### config.mk
export PLATFORM = asap7
export DESIGN_NAME = instruction_fetch
export DESIGN_NICKNAME = d
export VERILOG_FILES = /design/src/rtl/instruction_fetch.sv
export SDC_FILE = /design/constraint.sdc
export NUM_CORES = 1
export LEC_CHECK = 0
export ABC_AREA = 1
export BUFFER_PORTS_ARGS = -buffer_cell BUFx4_ASAP7_75t_R
export CAP_MARGIN = 20
export CORE_MARGIN = 2
export CORE_UTILIZATION = 55
export CORNER = BC
export DETAILED_ROUTE_END_ITERATION = 8
export GPL_ROUTABILITY_DRIVEN = 1
export PLACE_DENSITY_LB_ADDON = 0.1
export SETUP_SLACK_MARGIN = 30.0
export SLEW_MARGIN = 20
export SYNTH_ARGS = -nofsm -noshare
export SYNTH_HDL_FRONTEND = slang
export SYNTH_SLANG_ARGS = --single-unit
### constraint.sdc
# times in ps, capacitances in fF
create_clock -name clock -period 550 [get_ports clock]
set_clock_uncertainty 10 [all_clocks]
set_input_delay 82.5 -clock clock [delete_from_list [all_inputs] [get_ports clock]]
set_output_delay 82.5 -clock clock [all_outputs]
set_load 3 [all_outputs]
### src/rtl/instruction_fetch.sv
// Instruction fetch stage: issues single-outstanding word reads to instruction
// memory, queues returned words with their addresses for decode, and computes
// the next PC value that the PC register loads every clock.
//
// state  | meaning
// -------+---------------------------------------------------
// S_IDLE | no memory request outstanding
// S_WAIT | request outstanding, response will be queued
// S_KILL | request outstanding, response will be dropped
module instruction_fetch #(
   parameter int DEPTH = 2
) (
   input  logic        clock,
   input  logic        reset,
   input  logic [31:0] pc_current,
   output logic [31:0] pc_next,
   input  logic        redirect,
   input  logic [31:0] redirect_target,
   output logic        imem_req,
   output logic [31:0] imem_addr,
   input  logic        imem_ack,
   input  logic [31:0] imem_rdata,
   output logic        ins_valid,
   input  logic        ins_ready,
   output logic [31:0] ins_word,
   output logic [31:0] ins_pc
);

   localparam int PW = (DEPTH > 1) ? $clog2(DEPTH) : 1;
   localparam int CW = PW + 1;

   typedef enum logic [1:0] {
      S_IDLE,
      S_WAIT,
      S_KILL
   } state_t;

   state_t        state;
   logic [31:0]   q_word [DEPTH];
   logic [31:0]   q_pc   [DEPTH];
   logic [PW-1:0] head;
   logic [PW-1:0] tail;
   logic [CW-1:0] count;
   logic [CW-1:0] count_n;
   logic          push;
   logic          pop;
   logic          issue;

   assign ins_valid = (count != '0);
   assign ins_word  = q_word[head];
   assign ins_pc    = q_pc[head];

   // Handshake decode; a new issue must leave room for its own response.
   always_comb begin
      push    = (state == S_WAIT) && imem_ack && !redirect;
      pop     = ins_valid && ins_ready;
      count_n = count + CW'(push) - CW'(pop);
      issue   = ((state == S_IDLE) || ((state == S_WAIT) && imem_ack))
                && !redirect && (count_n < CW'(DEPTH));
   end

   // Next PC: redirect wins, otherwise advance only when a fetch is issued.
   always_comb begin
      pc_next = pc_current;
      if (reset) begin
         pc_next = 32'd0;
      end else if (redirect) begin
         pc_next = redirect_target;
      end else if (issue) begin
         pc_next = pc_current + 32'd4;
      end
   end

   // Request FSM with registered bus outputs; address is held while a request is open.
   always_ff @(posedge clock) begin
      if (reset) begin
         state     <= S_IDLE;
         imem_req  <= 1'b0;
         imem_addr <= 32'd0;
      end else if (issue) begin
         state     <= S_WAIT;
         imem_req  <= 1'b1;
         imem_addr <= pc_current;
      end else begin
         case (state)
            S_IDLE: begin
               imem_req <= 1'b0;
            end
            S_WAIT: begin
               if (imem_ack) begin
                  state    <= S_IDLE;
                  imem_req <= 1'b0;
               end else if (redirect) begin
                  state <= S_KILL;
               end
            end
            S_KILL: begin
               if (imem_ack) begin
                  state    <= S_IDLE;
                  imem_req <= 1'b0;
               end
            end
            default: begin
               state    <= S_IDLE;
               imem_req <= 1'b0;
            end
         endcase
      end
   end

   // Queue pointers and occupancy; a redirect empties the queue outright.
   always_ff @(posedge clock) begin
      if (reset || redirect) begin
         head  <= '0;
         tail  <= '0;
         count <= '0;
      end else begin
         if (push) begin
            tail <= tail + PW'(1);
         end
         if (pop) begin
            head <= head + PW'(1);
         end
         count <= count_n;
      end
   end

   // Queue storage, written at the tail with the address the word was fetched from.
   always_ff @(posedge clock) begin
      if (push) begin
         q_word[tail] <= imem_rdata;
         q_pc[tail]   <= imem_addr;
      end
   end

endmodule

* After elaboration in Yosys (flattened, before gate mapping)
Memories as Yosys holds them, arrays and structs flattened. A register that Yosys moved wholly into a read port is not among the register bits.
Index checks and enable logic that the tools add are counted.
Widths: inputs -> output; s select.
** Operators by class
- Add/subtract/negate cells :: 5
- $lt $le $gt $ge :: 1
- Equal/unequal tests :: 8
- Mux-type cells :: 17
- Bitwise gates (word level) :: 1
- Reduce and logical (&&, ||, !) cells :: 14
** Operators by type and width (number)
- $mux 32 :: 3
- $add 32x3->32 const B :: 1
- $mux 1 :: 10
- $mux 2 :: 3
- $ne 3x3->1 const B :: 2
- $pmux 2 s3 :: 1
- $reduce_and 3->1 :: 2
- $logic_and 1x1->1 :: 5
- $ne 2x2->1 const B :: 2
- $ne 4x4->1 const B :: 1
- $reduce_or 2->1 :: 2
- $ne 3x1->1 const B :: 1
- $add 1x1->1 const B :: 2
- $add 2x1->2 :: 1
- $eq 2x1->1 const B :: 1
- $eq 2x2->1 const B :: 1
- $logic_not 2->1 :: 1
- $logic_or 1x1->1 :: 2
- $lt 2x2->1 const B :: 1
- $reduce_bool 2->1 :: 1
- $sub 2x1->2 :: 1
- $logic_not 1->1 :: 1
- $not 1->1 :: 1
** Word-level totals
- Register bits after elaboration :: 39
- Memory bits (writable) :: 128
- Memories :: 2
** Memory list
- q_pc :: words 2, bits a word 32, read ports 1, clocked after Yosys merged registers in 1, write ports 1, line 40 : logic [31:0] q_pc [DEPTH];
- q_word :: words 2, bits a word 32, read ports 1, clocked after Yosys merged registers in 1, write ports 1, line 39 : logic [31:0] q_word [DEPTH];

* Logic depth before layout (Yosys ltp)
Gate-level depths: netlist of the first run.
- Word-level depth :: 10
- Gate-level depth with buffers :: 12
- Mapped depth without buffers :: 10

* Worst setup path after synthesis of the first run
OpenSTA, ideal clock, no wires.
- Path kind :: in2out
- Start point :: input redirect
- End point :: output pc_next[13]
- Data arrival time :: 272.1 ps
- Path slack :: 185.4 ps
- Stages on the path :: 12
- Cells stage by stage :: BUFx6f -> INVx4 -> NAND2x1 -> NOR2x2 -> NOR2x1 -> OAI21x1 -> NOR2x2 -> OAI21x1 -> BUFx6f -> AOI21x1 -> NAND2x1 -> AOI21x1
** Between the ends
- Longest elaborated chain between the ends :: 9
- Elaborated cells between the ends (all ways) :: 10
- Those cells by class :: 2 x add/sub; 1 x order compare; 3 x mux; 4 x reduce/logical
** RTL lines
- start, declared :: line 17 : input logic redirect,
- $logic_not 1->1 :: line 55, 59
- $logic_and 1x1->1 :: line 55 : push = (state == S_WAIT) && imem_ack && !redirect;
- $add 2x1->2 :: line 57 : count_n = count + CW'(push) - CW'(pop);
- $sub 2x1->2 :: line 57
- $lt 2x2->1 :: line 59 : && !redirect && (count_n < CW'(DEPTH));
- $logic_and 1x1->1 :: line 59
- $mux 32 :: line 69 : end else if (issue) begin
- $mux 32 (*) :: line 67 : end else if (redirect) begin
- $mux 32 (*) :: line 65 : if (reset) begin
- end, declared :: line 16 : output logic [31:0] pc_next,
Mark *: on every way between the ends. The rest lies on a longest branch, timed or not.

* Worst setup path after layout of the first run
- Start point :: register count[1]
- End point :: output pc_next[30]
** Between the ends
- Longest elaborated chain between the ends :: 8
- Elaborated cells between the ends (all ways) :: 9
- Those cells by class :: 2 x add/sub; 1 x order compare; 3 x mux; 3 x reduce/logical
** RTL lines
- start, declared :: line 43 : logic [CW-1:0] count;
- start signal, assigned :: line 124 : count <= count_n;
- parallel branches: the longest is 2 deep, another holds $add 2x1->2
- $sub 2x1->2 (*) :: line 57
- $lt 2x2->1 (*) :: line 59
- $logic_and 1x1->1 (*) :: line 59
- $mux 32 (*) :: line 69
- $mux 32 (*) :: line 67
- $mux 32 (*) :: line 65
Mark *: on every way between the ends.

==> flow_metrics.tcl, run 1 <==
set metrics [dict create \
    die_height_um 19.63 \
    clock_sinks 168 \
    drt-pass1-iter-count 4 \
    fp-row-count 57 \
    cts_buffers 17 \
    routabilityCongestion 0.5383 \
    worst-path-stages 11 \
    netlist.area_leader.share_pct 36.46 \
    crit_fanout 21 \
    dieArea_sq_um 385.3 \
    dp_hpwl_mm 2.332 \
    wl_per_cell_um 2.053 \
    num_vias 9756 \
    p_total_mw 1.460 \
    rrSetupSlack_ps 237 \
    grt_max_degree 75 \
    status "complete, no violations" \
    timing.rr.start "state[0]" \
    cp-startpoint "count[1]" \
    cap_viol_max_count 0 \
    synth_ff_type "DFFHQNx1" \
    crit_required_ps 458 \
    cp_top_family "buffers and inverters" \
    drv_slew 0 \
    max_freq_mhz 2157 \
    async_flop_share_pct 0 \
    totalWireLength_mm 2.981 \
    p_clk_share_pct 31.1 \
    cts_tree "built" \
    rsz0062_at_grt "false" \
    grt_usage_pct 9.219 \
    synth_cell_types 26 \
    cts_max_path_buffers 2 \
    synthTopCellsByArea "DFFHQNx1 (36%), AO21x1 (11%), NOR2x1 (9.6%)" \
    period_share_pct 84.30 \
    finalSetupViolCount 0 \
    htree_num_levels 4 \
    grt_overflow 0 \
    cp-end-kind "output pin" \
    placed_cell_area_sq_um 156.7 \
    synth_area_leader_cell "DFFHQNx1" \
    ys_warn_count 1 \
    clk_pin_slew_worst_paths_ps 16 \
    synthesis.area_sq_um 134.4 \
    syn_to_final_growth_pct 21.78 \
    viasPerCell 6.719 \
    arrival_ps 371 \
    postCtsSetupBuffers 0 \
    grt_first_pass_wirelength_mm 4.641 \
    ctsHoldBuffers 0 \
    drive_gt1_share_pct 29.22 \
    clk_latency_ps 64 \
    diodes 0 \
    slowest_stage "DFFHQNx1" \
    setup_tns_ps 0 \
    max_stage_delay_ps 55 \
    r2r_end "q_pc[0][16]" \
    hold_path_class "input pin to flip-flop" \
    power_density_nw_per_um2 8920 \
    tightest_slew_ps 184.3 \
    p_int_mw 1.032 \
    fill_cells 1374 \
    syn_inst 1134 \
    core_area_sq_um 239.3 \
    final_nets 1426 \
    p_sw_mw 0.4279 \
    power.leakage_nw 101.3 \
    switching_share_pct 29.32 \
    worstRegToRegCells 8 \
    relSlewSlack_pct 42.41 \
    drc 0 \
    vdd_drop_max_mv 3.452 \
    finalCriticalPeriod_ps 463.7 \
    ioPinCount 231 \
    avgSynthCellArea_sq_um 0.1185 \
    start_util_pct 56.14 \
    grt_pass1_vias 8968 \
    combPwrFrac_pct 28.3 \
    cts_resized 0 \
    synth_seq_area_share_pct 36.46 \
    worstPathCellList "AOI21x1, INVx3, NOR2x1, OAI21x1, NOR2x2, OAI21x1, BUFx3, NOR2x1, NOR2x1, AOI21x1, BUFx4" \
    postRouteAntennaNets 0 \
    power_frac_seq_pct 40.6 \
    start_kind "flip-flop" \
    port-buffer-count 230 \
    final_area_sq_um 163.6 \
    crit_top_cell "NOR2x1" \
    drtIter0Drc 200 \
    die-width_um 19.63 \
    finalHoldViolCount 0 \
    endpoint "pc_next[30]" \
    path_class "flip-flop to output pin" \
    crit_buf_inv 3 \
    ys_ff_latch 168 \
    clockRootBuffer "BUFx4" \
    synth_nets 1235 \
]
per-layer routing:
metal  routed length (um)  global-route usage [%]  part of all wire, %
M5                    115                   2.490                  3.9
M4                    395                   5.864                   13
M2                   1175                   20.21                   39
M3                   1294                   16.84                   43
M7                      0                       0                    0
M6                      0                       0                    0
kinds of logic (layout without fill, tap and decap cells):
logic type	after synthesis	count (layout)	share of synthesized area (%)
xor+xnor	25	25	2.984
buf+inv	214	418	9.039
compound gates	349	349	26.00
simple gates	378	378	25.52
flops	168	168	36.46
synthesized netlist by cell type (9+ instances only):
cell	number
AO21x1	164
AND2x2	11
AND3x1	42
BUFx2	63
NAND2x1	143
INVx1	139
DFFHQNx1	168
AOI21x1	73
OAI21x1	43
OA21x2	68
NOR2x1	147
NOR3x1	9
XOR2x2	25
AND4x1	15
tightest hold or removal path, cell delays in order:
cell     delay [ps]
BUFx4            16
OAI21x1           9
AOI21x1           6
power by group through the flow:
| stage | Combinational, mW | Clock [mW] | Sequential [mW] |
|---|---|---|---|
| 3_5_place_dp | 0.416 | 0 | 0.609 |
| 2_1_floorplan | 0.262 | 0 | 0.605 |
| 3_3_place_gp | 0.415 | 0 | 0.608 |
| 4_1_cts | 0.418 | 0.458 | 0.594 |
| 5_1_grt | 0.433 | 0.473 | 0.595 |
| 6_report | 0.413 | 0.454 | 0.593 |
placed cells by master (no fill, tap or decap), drive strengths merged:
cell type / count
AND4: 15
AND3: 42
AO21: 164
OR3: 2
OAI21: 43
BUF: 267
NOR2: 149
XOR2: 25
NOR3: 9
AND2: 11
NAND3: 2
OR2: 2
OA211: 1
DFFHQN: 168
AOI21: 73
INV: 147
OR4: 2
OA21: 68
NAND2: 144
CKINVDC: 4
stage by stage:
| step | utilization, % | cells | setup WS [ps] | hold WS, ps |
|---|---|---|---|---|
| global placement | 65.45 | 1419 | 108.1 | 29.77 |
| CTS | 68.23 | 1451 | 87.67 | 25.69 |
| finish | 68.37 | 1452 | 86.33 | 27.68 |
| floorplan | - | 1134 | 185.4 | 28.89 |
| global route | 68.37 | 1452 | 70.83 | 23.77 |
| detailed placement | 65.45 | 1419 | 106.2 | 30.05 |
cell type report:
| cell class | instances | area [sq um] | area share [%] |
|---|---|---|---|
| multi-input combinational | 752 | 73.32 | 44.81 |
| sequential | 168 | 49.02 | 29.96 |
| timing repair buffer | 245 | 25.08 | 15.33 |
| inverter | 141 | 6.240 | 3.814 |
| clock buffer | 22 | 4.666 | 2.851 |
| tap | 114 | 3.324 | 2.032 |
| clock inverter | 10 | 1.983 | 1.212 |
registers in the layout, summed over array words and instances, names as in the netlist, named ones only:
name       cells
q_word        64
head           1
q_pc          64
state          2
count          2
imem_addr     32
tail           1
imem_req       1
worst min-delay path by stage:
stage,startpoint,endpoint,slack (ps),cells after the start
detailed placement,imem_addr[9],imem_addr[9],30,1
global placement,imem_addr[18],imem_addr[18],30,1
floorplan,imem_addr[16],imem_addr[16],29,1
CTS,pc_current[0],imem_addr[0],26,3
global route,pc_current[1],imem_addr[1],24,3
finish,pc_current[0],imem_addr[0],28,3
(Power assumes the default switching activity.)
==> run 2: changes to the inputs <==
==> constraint.sdc (replaced) <==
# times in ps, capacitances in fF
create_clock -name clock -period 440 [get_ports clock]
set_clock_uncertainty 10 [all_clocks]
set_input_delay 66 -clock clock [delete_from_list [all_inputs] [get_ports clock]]
set_output_delay 66 -clock clock [all_outputs]
set_load 3 [all_outputs]
==> flow_metrics.tcl, run 2 (synthesized netlist as in run 1, its figures left out) <==
set metrics [dict create \
    grt_max_degree 60 \
    drt-pass1-iter-count 5 \
    die_height_um 19.63 \
    crit_top_cell "NOR2x1" \
    syn_to_final_growth_pct 22.16 \
    htree_num_levels 4 \
    wl_per_cell_um 2.051 \
    crit_required_ps 364 \
    worstPathCellList "INVx1, NOR2x1, NAND2x2, NOR2x1, OAI21x1, NOR2x2, OAI21x1, BUFx10, NOR2x1, NOR2x1, AOI21x1, BUFx4" \
    finalSetupViolCount 0 \
    drtIter0Drc 213 \
    finalCriticalPeriod_ps 400.5 \
    grt_usage_pct 9.194 \
    clk_pin_slew_worst_paths_ps 16 \
    placed_cell_area_sq_um 157.2 \
    cts_tree "built" \
    dieArea_sq_um 385.3 \
    clockRootBuffer "BUFx4" \
    tightest_slew_ps 175.1 \
    m2_length_mm 1.169 \
    grt_first_pass_wirelength_mm 4.589 \
    final_cell_mix "BUFx4 (232), AO21x1 (164), DFFHQNx1 (164), NOR2x1 (147), NAND2x1 (141)" \
    final_nets 1433 \
    final_area_sq_um 164.1 \
    path_class "flip-flop to output pin" \
    slowest_stage "DFFHQNx2" \
    power.leakage_nw 102.0 \
    diodes 0 \
    cp-end-kind "output pin" \
    highest_layer "M5" \
    cts_max_path_buffers 2 \
    drc 0 \
    start_util_pct 56.14 \
    rsz0062_at_grt "true" \
    setup_tns_ps 0 \
    fp-row-count 57 \
    wl_m4_um 370 \
    postRouteAntennaNets 0 \
    finalHoldViolCount 0 \
    core_area_sq_um 239.3 \
    port-buffer-count 230 \
    clock_sinks 168 \
    crit_fanout 18 \
    period_share_pct 91.03 \
    fin_util_pct 68.58 \
    grt_pass1_vias 8834 \
    wl_m3_mm 1.338 \
    routabilityCongestion 0.5388 \
    hold_path_class "input pin to flip-flop" \
    viasPerCell 6.694 \
    die-width_um 19.63 \
    max_stage_delay_ps 50 \
    clk_latency_ps 64 \
    start_kind "flip-flop" \
    vdd_drop_max_mv 4.544 \
    cts_buffers 17 \
    reg_top3 "q_pc: 64 flops, q_word: 64 flops, imem_addr: 32 flops" \
    cap_viol_max_count 0 \
    num_vias 9766 \
    max_freq_mhz 2497 \
    power_density_nw_per_um2 10910 \
    totalWireLength_mm 2.992 \
    layout_commonest_cell "BUFx4" \
    status "complete, no violations" \
    relSlewSlack_pct 45.28 \
    ctsHoldBuffers 0 \
    drv_slew 0 \
    arrival_ps 325 \
    grt_overflow 0 \
    dp_hpwl_mm 2.339 \
    drive_gt1_share_pct 29.89 \
    ioPinCount 231 \
]
-- run 2: changes by cell type in the layout (fill, tap and decap cells not counted), sizes merged --
cell / before / now
BUF: 267 / 273
INV: 147 / 148
-- run 2: worst max-delay path, delay by kind of cell (launching register included) --
kind                   cells  cell delay [ps]
AND/OR/NAND/NOR            6               87
buffers and inverters      3               64
flip-flops                 1               50
AO/OA/AOI/OAI              3               47
-- run 2: timing repair --
item / CTS / global route
pin swaps: 1 / 3
endpoints found under the setup margin: 16 / 19
setup buffers: 2 / 3
gates resized for setup: 0 / 7
cloned: 0 / 1
hold endpoints to repair: 0 / 0
-- run 2: cell type report --
class	instances	area, sq um
clock buffer	21	4.112
tap	114	3.324
sequential	168	49.06
timing repair buffer	252	25.91
inverter	141	6.240
clock inverter	11	2.114
multi-input combinational	752	73.38
fill	1314	75.20
-- run 2: power breakdown --
| group | switching [mW] | total, mW | leakage (nW) | internal, mW |
|---|---|---|---|---|
| registers | 0.0387 | 0.741 | 24.9 | 0.702 |
| logic | 0.249 | 0.518 | 72.2 | 0.270 |
| clock network | 0.250 | 0.531 | 4.91 | 0.281 |
-- run 2: worst paths after layout --
| kind | from | to | slack, ps | cells after the start |
|---|---|---|---|---|
| worst max-delay path | state[1] | pc_next[28] | 39 | 12 |
| worst min-delay path | pc_current[0] | imem_addr[0] | 12 | 3 |
| worst max register to register | state[1] | imem_addr[12] | 147 | 11 |
| worst min register to register | imem_addr[18] | imem_addr[18] | 30 | 1 |
-- run 2: layer usage --
layer	vias to the layer above	track usage (%)
M1	4034	-
M2	5090	19.93
M3	527	17.17
M4	115	5.562
M5	0	2.501
M6	0	0
M7	-	0
-- run 2: through the flow --
| step | hold slack, ps | power, mW | instances | setup slack [ps] |
|---|---|---|---|---|
| floorplan | 28.89 | 1.084 | 1134 | 108.4 |
| global placement | 29.82 | 1.278 | 1421 | 59.23 |
| detailed placement | 30.24 | 1.281 | 1421 | 55.71 |
| CTS | 10.49 | 1.800 | 1455 | 29.87 |
| global route | 7.931 | 1.841 | 1459 | 28.83 |
| finish | 12.12 | 1.791 | 1459 | 39.46 |
==> run 3: changes to the inputs <==
--- a/config.mk
+++ b/config.mk
@@ -9,7 +9,7 @@
 export BUFFER_PORTS_ARGS = -buffer_cell BUFx4_ASAP7_75t_R
 export CAP_MARGIN = 20
 export CORE_MARGIN = 2
-export CORE_UTILIZATION = 55
+export CORE_UTILIZATION = 25
 export CORNER = BC
 export DETAILED_ROUTE_END_ITERATION = 8
 export GPL_ROUTABILITY_DRIVEN = 1
==> flow_metrics.tcl, run 3 (synthesized netlist as in run 1, its figures left out) <==
set metrics [dict create \
    path_class "flip-flop to output pin" \
    wl_m3_mm 1.619 \
    dieArea_sq_um 738.9 \
    grt_max_degree 81 \
    dp_hpwl_mm 2.937 \
    clk_pin_slew_worst_paths_ps 11 \
    worstPathCellList "AOI21x1, INVx3, NOR2x1, OAI21x1, NOR2x2, OAI21x1, BUFx6f, NOR2x1, NOR2x1, AOI21x1, BUFx4" \
    arrival_ps 316 \
    stdcell_count 1520 \
    diodes 0 \
    ctsHoldBuffers 0 \
    cp_top_family "buffers and inverters" \
    power.leakage_nw 106.1 \
    dp_slack_ps 55.23 \
    fp-row-count 85 \
    cts_max_path_buffers 2 \
    m2_length_mm 1.597 \
    totalWireLength_mm 3.816 \
    max_freq_mhz 2549 \
    die_height_um 27.18 \
    finalHoldViolCount 0 \
    fill_cells 2664 \
    vdd_drop_max_mv 3.266 \
    placed_cell_area_sq_um 159.2 \
    drv_slew 0 \
    grt_first_pass_wirelength_mm 5.599 \
    core_area_sq_um 530.4 \
    fin_util_pct 31.69 \
    finalSetupViolCount 0 \
    drc 0 \
    setup_tns_ps 0 \
    cts_buffers 17 \
    ioPinCount 231 \
    finalCriticalPeriod_ps 392.3 \
    p_total_mw 2.014 \
    drt-pass1-iter-count 4 \
    status "complete, no violations" \
    crit_top_cell "NOR2x1" \
    final_area_sq_um 168.1 \
    clockRootBuffer "BUFx8" \
    setup_slack_ps 47.73 \
    viasPerCell 6.506 \
    crit_fanout 21 \
    drive_gt1_share_pct 30.22 \
    final_nets 1438 \
    postRouteAntennaNets 0 \
    htree_num_levels 4 \
    power_density_nw_per_um2 11980 \
    start_util_pct 25.33 \
    max_stage_delay_ps 50 \
    start_kind "flip-flop" \
    layout_commonest_cell "BUFx4" \
    num_vias 9889 \
    crit_required_ps 364 \
    grt_pass1_vias 9144 \
    cts_tree "built" \
    rsz0062_at_grt "false" \
    crit_buf_inv 3 \
    relSlewSlack_pct 42.17 \
    drtIter0Drc 143 \
    tightest_slew_ps 185.1 \
    die-width_um 27.18 \
    slowest_stage "DFFHQNx2" \
    clk_latency_ps 67 \
    syn_to_final_growth_pct 25.08 \
    routabilityCongestion 0.5665 \
    cap_viol_max_count 0 \
    port-buffer-count 230 \
    wl_m4_um 428 \
    grt_overflow 0 \
    period_share_pct 89.15 \
    cp-end-kind "output pin" \
    wl_per_cell_um 2.511 \
    whs_ps 10.83 \
    grt_usage_pct 6.284 \
    hold_path_class "input pin to flip-flop" \
    placed_cells 1479 \
    clock_sinks 168 \
    reg_top3 "q_pc: 64 flops, q_word: 64 flops, imem_addr: 32 flops" \
    final_cell_mix "BUFx4 (230), AO21x1 (164), DFFHQNx1 (164), NOR2x1 (147), NAND2x1 (140)" \
]
## run 3: cell count changes in the layout (fill, tap and decap cells not counted), moves of 3 or more
| cell | change |
|---|---|
| BUFx10 | -17 |
| BUFx16f | +16 |
| BUFx3 | +6 |
| CKINVDCx6p67 | -4 |
| INVx3 | +4 |
| BUFx24 | +3 |
## run 3: what timing repair did
item | 4_1_cts | 5_1_grt
cloned | 0 | 0
pin swaps | 1 | 3
resized for setup | 0 | 6
setup buffers | 2 | 7
hold endpoints to repair | 0 | 0
endpoints found under the setup margin | 9 | 23
## run 3: where the power goes
group | total (mW) | internal, mW | switching, mW | leakage (nW)
combinational | 0.525 | 0.270 | 0.254 | 73.5
clock | 0.746 | 0.481 | 0.265 | 7.64
sequential | 0.743 | 0.704 | 0.0390 | 24.9
## run 3: cell type report
cell class                      count  area (sq um)  area share (%)
Multi-Input combinational cell    752         73.44           43.70
Sequential cell                   168         49.06           29.19
Timing Repair Buffer              257         26.56           15.81
Clock buffer                       25         7.232           4.303
Inverter                          141         6.240           3.713
Tap cell                          170         4.957           2.950
Clock inverter                      7        0.5686          0.3383
## run 3: worst reg2reg max path: cells and delay by family, from the launching register on
family | cells | stage delay [ps]
flip-flops | 1 | 43
buffers and inverters | 3 | 123
AND/OR/NAND/NOR | 4 | 100
AO/OA/AOI/OAI | 1 | 17
## run 3: worst paths after layout
check             depth (start not counted)  slack, ps     startpoint       endpoint
setup reg to reg                          8        131       state[1]  q_word[1][12]
setup / recovery                         11         48       count[1]    pc_next[25]
hold / removal                            3         11  pc_current[1]   imem_addr[1]
hold reg to reg                           1         30   imem_addr[0]   imem_addr[0]
## run 3: per-layer routing
metal	vias to the layer above	share of wire, %	global-route usage (%)
M1	4044	-	-
M2	5285	42	13.59
M3	413	42	11.06
M4	147	11	4.383
M5	0	4.5	2.016
M6	0	0	0
M7	-	0	0
